<file path="src/rtl/dead_pixel_table.sv">
// dead_pixel_table
// Dead-pixel coordinate table for the thermal readout path. Entries are
// loaded from EEPROM calibration data and looked up by a sequential scan
// that stops at the first valid matching entry. The lowest index wins when
// coordinates are duplicated.
module dead_pixel_table #(
    parameter int X_W   = 7,
    parameter int Y_W   = 6,
    parameter int DEPTH = 24,
    parameter int IDX_W = 5
) (
    input  logic             clk,
    input  logic             rst,
    input  logic             wr_en,
    input  logic [IDX_W-1:0] wr_idx,
    input  logic [X_W-1:0]   wr_x,
    input  logic [Y_W-1:0]   wr_y,
    input  logic             wr_valid,
    input  logic             clr_all,
    input  logic             lk_req,
    input  logic [X_W-1:0]   lk_x,
    input  logic [Y_W-1:0]   lk_y,
    output logic             lk_busy,
    output logic             lk_done,
    output logic             lk_hit,
    output logic [IDX_W-1:0] lk_idx,
    output logic [IDX_W:0]   count
);

    // Index of the last entry; the scan ends with a miss after comparing it.
    localparam logic [IDX_W-1:0] LAST_IDX = IDX_W'(DEPTH - 1);
    // Table depth at the width of count, for the write range check.
    localparam logic [IDX_W:0]   DEPTH_W  = (IDX_W + 1)'(DEPTH);

    typedef enum logic [1:0] {
        ST_IDLE = 2'd0,
        ST_SCAN = 2'd1,
        ST_DONE = 2'd2
    } state_t;

    // Entry matches only when it is valid and both coordinates are equal.
    function automatic logic coord_match(
        input logic           entry_valid,
        input logic [X_W-1:0] entry_x,
        input logic [Y_W-1:0] entry_y,
        input logic [X_W-1:0] key_x,
        input logic [Y_W-1:0] key_y
    );
        return entry_valid && (entry_x == key_x) && (entry_y == key_y);
    endfunction

    // Table storage; coordinates are deliberately not reset.
    logic             valid_r [DEPTH];
    logic [X_W-1:0]   x_r     [DEPTH];
    logic [Y_W-1:0]   y_r     [DEPTH];
    logic [IDX_W:0]   count_r;

    // Lookup engine state.
    state_t           state_r;
    state_t           state_nxt_s;
    logic [IDX_W-1:0] scan_idx_r;
    logic [IDX_W-1:0] scan_idx_nxt_s;
    logic [X_W-1:0]   key_x_r;
    logic [X_W-1:0]   key_x_nxt_s;
    logic [Y_W-1:0]   key_y_r;
    logic [Y_W-1:0]   key_y_nxt_s;
    logic             hit_r;
    logic             hit_nxt_s;
    logic [IDX_W-1:0] idx_r;
    logic [IDX_W-1:0] idx_nxt_s;

    logic             wr_in_range_s;
    logic             wr_apply_s;
    logic [IDX_W:0]   count_nxt_s;
    logic             entry_match_s;

    // Out-of-range writes are dropped; a bulk clear overrides any write.
    always_comb begin
        wr_in_range_s = ({1'b0, wr_idx} < DEPTH_W);
        wr_apply_s    = wr_en && wr_in_range_s && !clr_all;
    end

    // Occupancy changes only when an entry's valid bit actually flips.
    always_comb begin
        count_nxt_s = count_r;
        if (wr_apply_s) begin
            if (wr_valid && !valid_r[wr_idx]) begin
                count_nxt_s = count_r + (IDX_W + 1)'(1);
            end else if (!wr_valid && valid_r[wr_idx]) begin
                count_nxt_s = count_r - (IDX_W + 1)'(1);
            end else begin
                count_nxt_s = count_r;
            end
        end else begin
            count_nxt_s = count_r;
        end
    end

    // Valid bits and occupancy count, cleared by reset or bulk clear.
    always_ff @(posedge clk) begin
        if (rst) begin
            for (int i = 0; i < DEPTH; i++) begin
                valid_r[i] <= 1'b0;
            end
            count_r <= {(IDX_W + 1){1'b0}};
        end else if (clr_all) begin
            for (int i = 0; i < DEPTH; i++) begin
                valid_r[i] <= 1'b0;
            end
            count_r <= {(IDX_W + 1){1'b0}};
        end else begin
            if (wr_apply_s) begin
                valid_r[wr_idx] <= wr_valid;
            end
            count_r <= count_nxt_s;
        end
    end

    // Coordinate storage; invalidating writes leave the old coordinate.
    always_ff @(posedge clk) begin
        if (wr_apply_s && wr_valid) begin
            x_r[wr_idx] <= wr_x;
            y_r[wr_idx] <= wr_y;
        end
    end

    // Compare the entry under the scan pointer against the latched key,
    // using table contents registered before this edge.
    always_comb begin
        entry_match_s = coord_match(valid_r[scan_idx_r], x_r[scan_idx_r],
                                    y_r[scan_idx_r], key_x_r, key_y_r);
    end

    // Scan FSM next-state and result computation.
    always_comb begin
        state_nxt_s    = state_r;
        scan_idx_nxt_s = scan_idx_r;
        key_x_nxt_s    = key_x_r;
        key_y_nxt_s    = key_y_r;
        hit_nxt_s      = hit_r;
        idx_nxt_s      = idx_r;
        case (state_r)
            ST_IDLE: begin
                if (lk_req) begin
                    state_nxt_s    = ST_SCAN;
                    key_x_nxt_s    = lk_x;
                    key_y_nxt_s    = lk_y;
                    scan_idx_nxt_s = {IDX_W{1'b0}};
                end else begin
                    state_nxt_s    = ST_IDLE;
                end
            end
            ST_SCAN: begin
                if (entry_match_s) begin
                    hit_nxt_s   = 1'b1;
                    idx_nxt_s   = scan_idx_r;
                    state_nxt_s = ST_DONE;
                end else if (scan_idx_r == LAST_IDX) begin
                    hit_nxt_s   = 1'b0;
                    idx_nxt_s   = {IDX_W{1'b0}};
                    state_nxt_s = ST_DONE;
                end else begin
                    scan_idx_nxt_s = scan_idx_r + IDX_W'(1);
                    state_nxt_s    = ST_SCAN;
                end
            end
            ST_DONE: begin
                state_nxt_s = ST_IDLE;
            end
            default: begin
                state_nxt_s = ST_IDLE;
            end
        endcase
    end

    // Scan FSM registers; reset abandons any scan without a done pulse.
    always_ff @(posedge clk) begin
        if (rst) begin
            state_r    <= ST_IDLE;
            scan_idx_r <= {IDX_W{1'b0}};
            key_x_r    <= {X_W{1'b0}};
            key_y_r    <= {Y_W{1'b0}};
            hit_r      <= 1'b0;
            idx_r      <= {IDX_W{1'b0}};
        end else begin
            state_r    <= state_nxt_s;
            scan_idx_r <= scan_idx_nxt_s;
            key_x_r    <= key_x_nxt_s;
            key_y_r    <= key_y_nxt_s;
            hit_r      <= hit_nxt_s;
            idx_r      <= idx_nxt_s;
        end
    end

    assign lk_busy = (state_r != ST_IDLE);
    assign lk_done = (state_r == ST_DONE);
    assign lk_hit  = hit_r;
    assign lk_idx  = idx_r;
    assign count   = count_r;

endmodule

</file>
<file path="config.mk">
export PLATFORM = ihp-sg13g2
export DESIGN_NAME = dead_pixel_table
export DESIGN_NICKNAME = d
export VERILOG_FILES = /design/src/rtl/dead_pixel_table.sv
export SDC_FILE = /design/constraint.sdc
export NUM_CORES = 1
export LEC_CHECK = 0
export BUFFER_PORTS_ARGS = -buffer_cell sg13g2_buf_4
export CAP_MARGIN = 20
export CORE_ASPECT_RATIO = 0.75
export CORE_UTILIZATION = 60
export DETAILED_ROUTE_END_ITERATION = 10
export HOLD_SLACK_MARGIN = 0.1
export PLACE_DENSITY = 0.79
export SYNTH_ARGS = -nofsm -noshare
export SYNTH_HDL_FRONTEND = slang
export SYNTH_SLANG_ARGS = --single-unit
</file>
<file path="constraint.sdc">
create_clock -name clk -period 2.6 [get_ports clk]
set_input_delay 0.26 -clock clk [delete_from_list [all_inputs] [get_ports clk]]
set_output_delay 0.26 -clock clk [all_outputs]
set_load 0.02 [all_outputs]
</file>
; Word level (Yosys, flattened, before mapping)
; Memory sizes are Yosys's and may differ from the RTL's. A register that Yosys moved wholly into a read port is not among the register bits.
; Index checks and enable logic that the tools add are counted.
[totals]
ramBits = 336
reg_bits = 32
mem_count = 3
[memory_table]
columns = name, depth, word_bits, read_ports, rd_clocked_by_memory_dff, wr, line_no
row1 = x_r, 24, 7, 1, 1, 1, 54  ; logic [X_W-1:0] x_r [DEPTH];
row2 = y_r, 24, 6, 1, 1, 1, 55  ; logic [Y_W-1:0] y_r [DEPTH];
row3 = valid_r, 24, 1, 2, 1, 24, 53  ; logic valid_r [DEPTH];
[classes]
addsub = 3
n_reduce_logical = 21
magnitude_cmp = 1
eq_ne = 8
bitwise = 24
mux = 58
[op_table]
columns = cell, count
row1 = $mux 5, 12
row2 = $mux 1, 40
row3 = $or 1x1->1, 24
row4 = $mux 6, 2
row5 = $pmux 5 s2, 1
row6 = $reduce_bool 2->1, 4
row7 = $eq 7x7->1, 1
row8 = $logic_and 1x1->1, 7
row9 = $add 6x1->6 const B, 1
row10 = $eq 6x6->1, 1
row11 = $ne 2x2->1 const B, 3
row12 = $reduce_and 2->1, 3
row13 = $sub 6x1->6 const B, 1
row14 = $add 5x1->5 const B, 1
row15 = $eq 5x5->1 const B, 1
row16 = $lt 5x5->1 const B, 1
row17 = $mux 2, 2
row18 = $pmux 2 s2, 1
row19 = $reduce_and 4->1, 1
row20 = $logic_not 1->1, 3
row21 = $eq 2x1->1 const B, 1
row22 = $eq 2x2->1 const B, 1
row23 = $logic_not 2->1, 1
row24 = $reduce_or 2->1, 1
row25 = $reduce_or 1->1, 1

; Logic depth before layout (Yosys ltp)
; Gate-level depths: netlist of the first run.
[depth]
word_depth = 9
mapped_depth = 14
mapped_depth_nobuf = 9

; Least setup slack after synthesis of the first run
; Ideal clock, no wire load.
[synth_timing]
kind = register to register
startpoint = reg (tool-made name)
endpoint = reg idx_r[0], in the netlist lk_idx[0]
path_stages_with_launch = 13
t_arrival_ps = 1792
setup_time_ps = 126
period_less_slack_ps = 1918
setup_slack_ps = 682
cell_sequence = dfrbpq_1 buf_16 buf_16 buf_8 mux4_1 a21o_1 or4_1 a22oi_1 nand4_1 nor4_2 buf_8 mux2_2 a21oi_2
[synth_lines]
columns = element, line_no
row1 = to (signal assigned), 184  ; idx_r <= {IDX_W{1'b0}};
row2 = to (signal assigned), 191  ; idx_r <= idx_nxt_s;
row3 = to (decl), 69  ; logic [IDX_W-1:0] idx_r;

==> results of run 1 <==
[repair_timing]
action	4_1_cts	5_1_grt
endpoints found under the hold margin	12	0
setup endpoints to repair	0	9
hold buffers	12	0
resized for setup	0	5
[routing by layer]
layer	track usage, %	vias to the layer above
Metal5	0.0727	-
Metal1	-	6211
Metal4	0.115	13
Metal2	25.8	5761
Metal3	19.3	316
[state kept, by name, indices dropped and copies added (netlist names), named ones only]
register / count
key_y_r: 6
y_r: 144
count: 6
lk_hit: 1
valid_r: 24
state_r: 2
scan_idx_r: 5
key_x_r: 7
lk_idx: 5
x_r: 168
[cells in the final DEF, fill, tap and decap left out, types with 10 or more instances in the layout]
| cell | netlist | layout |
|---|---|---|
| a21oi_1 | 44 | 44 |
| a22oi_1 | 11 | 11 |
| buf_4 | 8 | 58 |
| nand3_1 | 11 | 11 |
| nor2_1 | 81 | 81 |
| buf_2 | 39 | 24 |
| dlygate4sd3_1 | 0 | 12 |
| dfrbpq_1 | 373 | 372 |
| mux2_1 | 381 | 381 |
| o21ai_1 | 47 | 47 |
| nand2_1 | 75 | 75 |
| buf_8 | 15 | 15 |
| mux4_1 | 67 | 67 |
| buf_16 | 6 | 48 |
| nand2b_1 | 16 | 16 |
| buf_1 | 100 | 140 |
| or4_1 | 10 | 10 |
| tiehi | 1 | 373 |
| inv_1 | 41 | 41 |
| nor2b_1 | 34 | 34 |
| a221oi_1 | 10 | 10 |
| nor3_1 | 29 | 28 |
| and2_1 | 19 | 19 |
[report_power, final]
part	switching [uW]	internal [uW]
clock network	1640	2950
registers	131	8240
logic	392	436
[metrics by stage]
step           hold WS (ns)  instance area, um^2  setup WS, ns  power (uW)  cells
2_1_floorplan         0.287                36700         0.682        9010   1855
3_3_place_gp          0.305                37100        0.0872        9190   1914
3_5_place_dp          0.309                37100        0.0883        9220   1914
4_1_cts               0.110                39700        0.0687       13800   1984
5_1_grt               0.101                39700        0.0287       14100   1984
6_report              0.140                39700         0.195       13800   1984
[worst max-delay path, delay by kind of cell (launching register included)]
kind	cells	cell delay, ns
and+or+nand+nor	3	0.63
AOI/OAI and AO/OA	3	0.46
muxes	2	0.40
buffers and inverters	3	0.53
DFF	1	0.25
[logic make-up after synthesis]
logic type      count (synthesis)
mux                           453
other cells                     1
simple gates                  312
compound gates                121
xor+xnor                       12
flops                         373
buf+inv                       211
[area by class of cell]
class	instances	area (um^2)
clock buffers	58	2410
multi-input cells	898	13700
fillers	2302	16300
inverters	43	241
flip-flops and latches	373	18300
tie cells	373	2710
repair buffers	239	2390
[final timing paths]
| kind | to | startpoint | cells past startpoint |
|---|---|---|---|
| setup / recovery | lk_idx[0] | flip-flop | 11 |
| hold / removal | y_r[11][1] | wr_y[1] | 2 |
| setup reg to reg | lk_idx[0] | flip-flop | 11 |
| hold reg to reg | x_r[17][2] | x_r[17][2] | 1 |
==> summary.txt, run 1 <==
Critical path class - reg2reg
Die width - 310 um
Power Density - 347 nW/um^2
Routed length per instance - 32.6 um
Setup TNS - 0 ns
Synth-to-Final Area Change - 16.8%
Crit. End Element - flip-flop
Synth cell types - 38
Synth area leaders - dfrbpq_1, mux2_1, mux4_1, buf_1, nor2_1
Seq cells post-synth - 373
Metal2 wire length - 31900 um
Clock-pin slew on the worst setup and hold paths - 0.03 ns
Clock skew - 0.0128 ns
Max Clk Rate - 416 MHz
Tap Cells - 0
Final nets - 2021
Clock root buffer - buf_8
Metal4 WL - 1960 um
Crit path time final - 2.40 ns
Largest area contributor in the netlist - dfrbpq_1
Worst slew pin tran - 0.611 ns
First-pass GRT wire length - 96900 um
Post-DP HPWL - 49200 um
Worst-Skew Late Latency - 0.33 ns
Synth warn - 2
Worst hold-check path type - in2reg
RSZ-0062 raised after global routing - false
Period utilization - 92.5%
Xor and xnor area share after synthesis - 0.512%
Total grt overflow - 0
Initial Utilization - 60.7%
Count leader, synth - mux2_1
Data arrival, critical path - 2.61 ns
DRC Markers - 0
Simple-gate share of the synthesized area - 7.95%
Mean Syn Cell Area - 22.9 um^2
Top-level I/O count - 51
Die area - 74700 um^2
Crit path cell chain - buf_8 > buf_1 > mux4_1 > a22oi_1 > nand4_1 > a22oi_1 > nand4_1 > nor4_2 > buf_4 > mux2_2 > a21oi_2
Clock Sinks - 373
Mux cell area share after synthesis - 28.1%
Die Ht - 241 um
Max_slew headroom - 75.6%
Fraction of layout cells with a size suffix above 1 - 8.27%
CTS Buffer Depth - 3
Slew Viols, Final - 0
Gpl congestion - 0.493
Antenna violations before repair - 0
Count of input and output buffers - 50
DR vias/cell - 6.20
Final hold viol count - 0
Largest net degree at the start of global routing - 9
List of most frequent post-synthesis cells - mux2_1, dfrbpq_1, buf_1
CP max stage cell - dfrbpq_1
Num rows - 54
DRT Pass-1 Iters - 5
Post-CTS Setup Bufs - 0
Layout Utilization - 70.8%
Final ANT Viol Nets - 0
Sequential share of the synthesized area - 53.7%
Largest family of logic cells by synthesized area - multiplexers
Total core area - 56000 um^2
CTS H-tree lvls - 3
Flop2flop setup slack - 0.20 ns
Final setup viols - 0
Routed wire length - 64700 um
Post-synth top area share - 53.7%
Max_cap viols - 0
Total GRT Usage - 11.2%
Total number of vias - 12300
Post-synthesis cell count - 1483
Maximum vdd drop - 5450 uV
Uppermost layer routed - Metal5
Max-fanout violation count - 0
CP Max Fanout - 8
Post-synth top flop - dfrbpq_1
Post-synthesis compound-gate area fraction - 3.57%
Pleak - 1.30 uW
Area of the mapped netlist - 34000 um^2
CP Data Required Time - 2.80 ns
Startpoint class of the critical path - flip-flop
Ant. Diodes - 0
Initial detailed-routing violation count - 834
CTS tree - done
CTS Buf Count - 56
Vias in the first global route - 13100
WL Metal3 - 30600 um
Status - complete, no violations
Slowest cell delay on critical path - 0.25 ns
No activity file was read; power rests on OpenSTA's default activity.
==> inputs of run 2 (changes only) <==
==> constraint.sdc (replaced) <==
create_clock -name clk -period 2.3 [get_ports clk]
set_input_delay 0.23 -clock clk [delete_from_list [all_inputs] [get_ports clk]]
set_output_delay 0.23 -clock clk [all_outputs]
set_load 0.02 [all_outputs]
==> summary.txt, run 2 (synthesis results as in run 1) <==
Most frequent cells in the layout - mux2_1, tiehi, dfrbpq_1, buf_1, nor2_1
Period utilization - 96.9% (+4.4 points)
Largest net degree at the start of global routing - 9 (unchanged)
Max_slew headroom - 77.0% (+1.3 points)
CTS tree - done
First-pass GRT wire length - 99100 um (+2.2%)
Max Clk Rate - 449 MHz (+8.0%)
Slew Viols, Final - 0 (unchanged)
Crit. End Element - flip-flop
Power Density - 387 nW/um^2 (+11%)
Total number of vias - 12100 (-1.3%)
Final ANT Viol Nets - 0 (unchanged)
CTS Buffer Depth - 3 (unchanged)
Commonest non-fill, non-tap cell in the layout - mux2_1
Die width - 310 um (unchanged)
Data arrival, critical path - 2.43 ns (-0.18 ns)
Worst slew pin tran - 0.577 ns (-0.0332 ns)
Post-DP HPWL - 50200 um (+2.1%)
CTS H-tree lvls - 3 (unchanged)
Die Ht - 241 um (unchanged)
Num rows - 54 (unchanged)
Tot Pwr - 15600 uW (+13%)
Initial detailed-routing violation count - 584 (-30%)
Final nets - 2054 (+1.6%)
Max_cap viols - 0 (unchanged)
Pleak - 1.27 uW (-2.3%)
DR vias/cell - 6.02 (-2.9%)
Ant. Diodes - 0 (unchanged)
Total grt overflow - 0 (unchanged)
Gpl congestion - 0.465 (-5.8%)
Total core area - 56000 um^2 (unchanged)
Routed wire length - 65800 um (+1.7%)
Count of input and output buffers - 50 (unchanged)
Worst-Skew Late Latency - 0.34 ns (about the same)
Max-fanout violation count - 0 (unchanged)
CP Data Required Time - 2.50 ns (-0.30 ns)
Fraction of layout cells with a size suffix above 1 - 9.87% (+1.6 points)
DRC Markers - 0 (unchanged)
Startpoint class of the critical path - flip-flop
Routed length per instance - 32.6 um (about the same)
Clock Sinks - 373 (unchanged)
Clock skew - 0.0102 ns (-0.00264 ns)
Final setup viols - 0 (unchanged)
Top reg by flops - x_r
Crit path time final - 2.23 ns (-0.177 ns)
CP Max Fanout - 8 (unchanged)
Total GRT Usage - 11.4% (+0.28 points)
Setup TNS - 0 ns (unchanged)
Final hold viol count - 0 (unchanged)
Registers with the most flip-flops - x_r (168), y_r (144), valid_r (24)
Maximum vdd drop - 6940 uV (+27%)
Layout Utilization - 72.0% (+1.1 points)
Clock root buffer - buf_8
Worst hold-check path type - in2reg
Antenna violations before repair - 0 (unchanged)
Max reg flops - 168 (unchanged)
PnR worst setup slack - 0.0722 ns (-0.123 ns)
Synth-to-Final Area Change - 18.7%
Clock-pin slew on the worst setup and hold paths - 0.03 ns (about the same)
Critical path class - reg2reg
DRT Pass-1 Iters - 5 (unchanged)
Vias in the first global route - 13200 (+0.66%)
Pre-CTS WS - 0.0239 ns (-0.0644 ns)
CTS Buf Count - 56 (unchanged)
Initial Utilization - 60.7% (unchanged)
Top-level I/O count - 51 (unchanged)
Die area - 74700 um^2 (unchanged)
Tap Cells - 0 (unchanged)
Status - complete, no violations
run 2: cell types whose count changed in the layout (fill, tap and decap cells not counted), sizes merged:
cell	delta
buf	+21
dlygate4sd3	+12
run 2: cell type report:
| class | count | area [um^2] |
|---|---|---|
| multi-input combinational | 898 | 13700 |
| fill | 2295 | 15700 |
| timing repair buffer | 272 | 3020 |
| tie | 373 | 2710 |
| inverter | 43 | 241 |
| sequential | 373 | 18300 |
| clock buffer | 58 | 2410 |
run 2: layer usage:
metal | part of all wire [%] | vias to the layer above | routed length [um] | track usage [%]
Metal5 | 0.070 | - | 46 | 0
Metal1 | - | 6265 | - | -
Metal4 | 2.2 | 7 | 1440 | 0.104
Metal2 | 51 | 5617 | 33700 | 27.1
Metal3 | 47 | 254 | 30600 | 19.3
run 2: path summary, 6_finish.rpt:
check	start	endpoint	slack [ns]	cells after the start
setup / recovery	flip-flop	lk_idx[1]	0.07	13
hold / removal	wr_y[0]	y_r[3][0]	0.13	2
setup reg to reg	flip-flop	lk_idx[1]	0.07	13
hold reg to reg	lk_hit	lk_hit	0.31	2
run 2: critical path, stage by stage (launching register included):
cell	delay [ns]
dfrbpq_1	0.18
buf_8	0.11
buf_8	0.11
buf_2	0.13
mux4_1	0.25
mux2_1	0.13
a22oi_1	0.10
nand3_1	0.12
a22oi_1	0.12
nand4_1	0.19
nor4_2	0.26
buf_8	0.15
mux2_2	0.18
a21oi_2	0.07
run 2: report_power, final:
part / switching, uW / internal, uW
clock network: 1850 / 3330
registers: 151 / 9310
logic: 449 / 518
total: 2450 / 13200
run 2: repair_timing:
action,in CTS,in global routing
endpoints found under the hold margin,46,3
setup buffers,0,4
resized for setup,0,22
setup endpoints to repair,0,18
hold buffers,23,1
run 2: through the flow:
step | hold slack (ns) | area (um^2) | instances
after floorplan | 0.287 | 36700 | 1855
after CTS | 0.103 | 40200 | 2012
final | 0.133 | 40300 | 2017
after global routing | 0.106 | 40300 | 2017
after global placement | 0.305 | 37400 | 1931
after detailed placement | 0.306 | 37400 | 1931
==> inputs of run 3 (changes only) <==
--- a/config.mk
+++ b/config.mk
@@ -7,7 +7,7 @@
 export LEC_CHECK = 0
 export BUFFER_PORTS_ARGS = -buffer_cell sg13g2_buf_4
 export CAP_MARGIN = 20
-export CORE_ASPECT_RATIO = 0.75
+export CORE_ASPECT_RATIO = 1.25
 export CORE_UTILIZATION = 60
 export DETAILED_ROUTE_END_ITERATION = 10
 export HOLD_SLACK_MARGIN = 0.1
==> summary.txt, run 3 (synthesis results as in run 1) <==
CTS Buffer Depth - 3 (unchanged)
Pleak - 1.30 uW (+2.3%)
Final setup viols - 0 (unchanged)
Max_slew headroom - 80.8% (+3.8 points)
PnR worst setup slack - 0.0338 ns (-0.0384 ns)
CTS Buf Count - 56 (unchanged)
Antenna violations before repair - 0 (unchanged)
Slew Viols, Final - 0 (unchanged)
Switching share of power - 15.5% (-0.18 points)
DRT Pass-1 Iters - 5 (unchanged)
Fraction of layout cells with a size suffix above 1 - 9.51% (-0.35 points)
CP Max Fanout - 7 (-1)
DR vias/cell - 6.18 (+2.6%)
Buffer and inverter count on the worst path - 5 (+1)
Worst slew pin tran - 0.482 ns (-0.0954 ns)
Tot Pwr - 15600 uW (-0.26%)
Initial detailed-routing violation count - 816 (+40%)
Initial Utilization - 60.4% (-0.24 points)
Die Ht - 301 um (+25%)
Slowest cell delay on critical path - 0.25 ns (about the same)
Routed length per instance - 32.2 um (-1.4%)
Period utilization - 98.5% (+1.7 points)
Max Clk Rate - 441 MHz (-1.7%)
Register area - 18300 um^2 (unchanged)
Registers with the most flip-flops - x_r (168), y_r (144), valid_r (24)
Area of the multi-input gates - 13700 um^2 (-0.11%)
Crit path time final - 2.27 ns (+0.0384 ns)
Ant. Diodes - 0 (unchanged)
Total GRT Usage - 11.3% (-0.11 points)
Most used cell, CP - buf_8
Max-fanout violation count - 0 (unchanged)
Worst-Skew Late Latency - 0.32 ns (-0.02 ns)
Num rows - 70 (+30%)
Data arrival, critical path - 2.46 ns (+0.03 ns)
CP Data Required Time - 2.50 ns (about the same)
Register share of total power - 60.7% (about the same)
Die area - 74700 um^2 (about the same)
Final hold viol count - 0 (unchanged)
Worst hold-check path type - in2reg
Vias in the first global route - 12900 (-2.1%)
Power Density - 388 nW/um^2 (+0.23%)
Comb pwr share - 6.1% (about the same)
Max_cap viols - 0 (unchanged)
Cell internal pwr - 13200 uW (about the same)
Clock skew - 0.00761 ns (-0.00258 ns)
Final ANT Viol Nets - 0 (unchanged)
CTS tree - done
Sw Pwr - 2420 uW (-1.4%)
Crit. End Element - flip-flop
Total core area - 56300 um^2 (+0.39%)
Fillcell total - 2307 (+0.52%)
Top-level I/O count - 51 (unchanged)
Max reg flops - 168 (unchanged)
Count of input and output buffers - 50 (unchanged)
Status - complete, no violations
Crit path cell chain - buf_8 > buf_8 > buf_8 > buf_2 > mux2_1 > o21ai_1 > nor4_1 > or4_1 > a22oi_1 > nand4_1 > buf_1 > or4_1 > nand3_1 > mux2_1
Pre-CTS WS - -0.00770 ns (-0.0316 ns)
CTS H-tree lvls - 3 (unchanged)
Synth-to-Final Area Change - 18.1%
Routed wire length - 64200 um (-2.4%)
First-pass GRT wire length - 96800 um (-2.3%)
Most frequent cells in the layout - mux2_1, tiehi, dfrbpq_1, buf_1, nor2_1
Final nets - 2034 (-0.97%)
Gpl congestion - 0.478 (+2.9%)
CP max stage cell - or4_1
Top reg by flops - x_r
Die width - 248 um (-20%)
Post-DP HPWL - 48800 um (-2.8%)
Total grt overflow - 0 (unchanged)
Startpoint class of the critical path - flip-flop
Total number of vias - 12300 (+1.6%)
Clock-pin slew on the worst setup and hold paths - 0.03 ns (about the same)
DRC Markers - 0 (unchanged)
Critical path class - reg2reg
Clock root buffer - buf_8
Largest net degree at the start of global routing - 9 (unchanged)
Maximum vdd drop - 8150 uV (+17%)
Clock power share - 33.1% (about the same)
Crit path max-delay family - simple AND/OR/NAND/NOR gates
Clock Sinks - 373 (unchanged)
Commonest non-fill, non-tap cell in the layout - mux2_1
Cell area after layout - 40100 um^2 (-0.49%)
Tap Cells - 0 (unchanged)
Placed cell areas - 37300 um^2 (-0.47%)
## run 3: per-stage QoR
stage	hold slack, ns	instances	utilization [%]	TNS [ns]
after floorplan	0.287	1855	-	0
after global placement	0.299	1913	66.2	0
after detailed placement	0.310	1913	66.2	-0.0154
after CTS	0.101	1993	71.1	0
after global routing	0.103	1997	71.3	-0.0937
final	0.135	1997	71.3	0
## run 3: timing repair
| item | in CTS | in global routing |
|---|---|---|
| setup buffers | 0 | 2 |
| pin swaps | 1 | 3 |
| setup endpoints to repair | 5 | 18 |
| endpoints found under the hold margin | 33 | 2 |
| gates resized for setup | 1 | 11 |
| hold buffers | 22 | 2 |
## run 3: worst paths after layout
check | startpoint | endpoint | slack [ns] | cells after the start
hold reg to reg | x_r[8][5] | x_r[8][5] | 0.31 | 1
setup reg to reg | flip-flop | scan_idx_r[4] | 0.03 | 14
hold / removal | wr_y[3] | y_r[20][3] | 0.14 | 2
setup / recovery | flip-flop | scan_idx_r[4] | 0.03 | 14
## run 3: layout make-up
type / count / area share (%)
Timing Repair Buffer: 252 / 7.06
Tie cell: 373 / 6.74
Multi-Input combinational cell: 898 / 34.1
Inverter: 43 / 0.601
Clock buffer: 58 / 6.01
Sequential cell: 373 / 45.5
## run 3: power by group through the flow
stage / clock [uW] / sequential (uW) / combinational, uW
floorplan: 0 / 9460 / 724
global placement: 0 / 9520 / 877
detailed placement: 0 / 9530 / 893
CTS: 5180 / 9460 / 928
global route: 5410 / 9480 / 1030
finish: 5160 / 9460 / 953
## run 3: worst reg2reg max path, stage by stage, from the launching register on
cell	delay, ns
dfrbpq_1	0.19
buf_8	0.09
buf_8	0.09
buf_8	0.10
buf_2	0.14
mux2_1	0.19
o21ai_1	0.12
nor4_1	0.06
or4_1	0.24
a22oi_1	0.14
nand4_1	0.20
buf_1	0.11
or4_1	0.25
nand3_1	0.07
mux2_1	0.17
## run 3: layer usage
layer / up-vias / GRT usage (%) / routed length, um
Metal1: 6232 / - / -
Metal3: 341 / 16.8 / 26900
Metal2: 5750 / 29.3 / 34100
Metal4: 10 / 0.568 / 3190
Metal5: - / 0 / 30
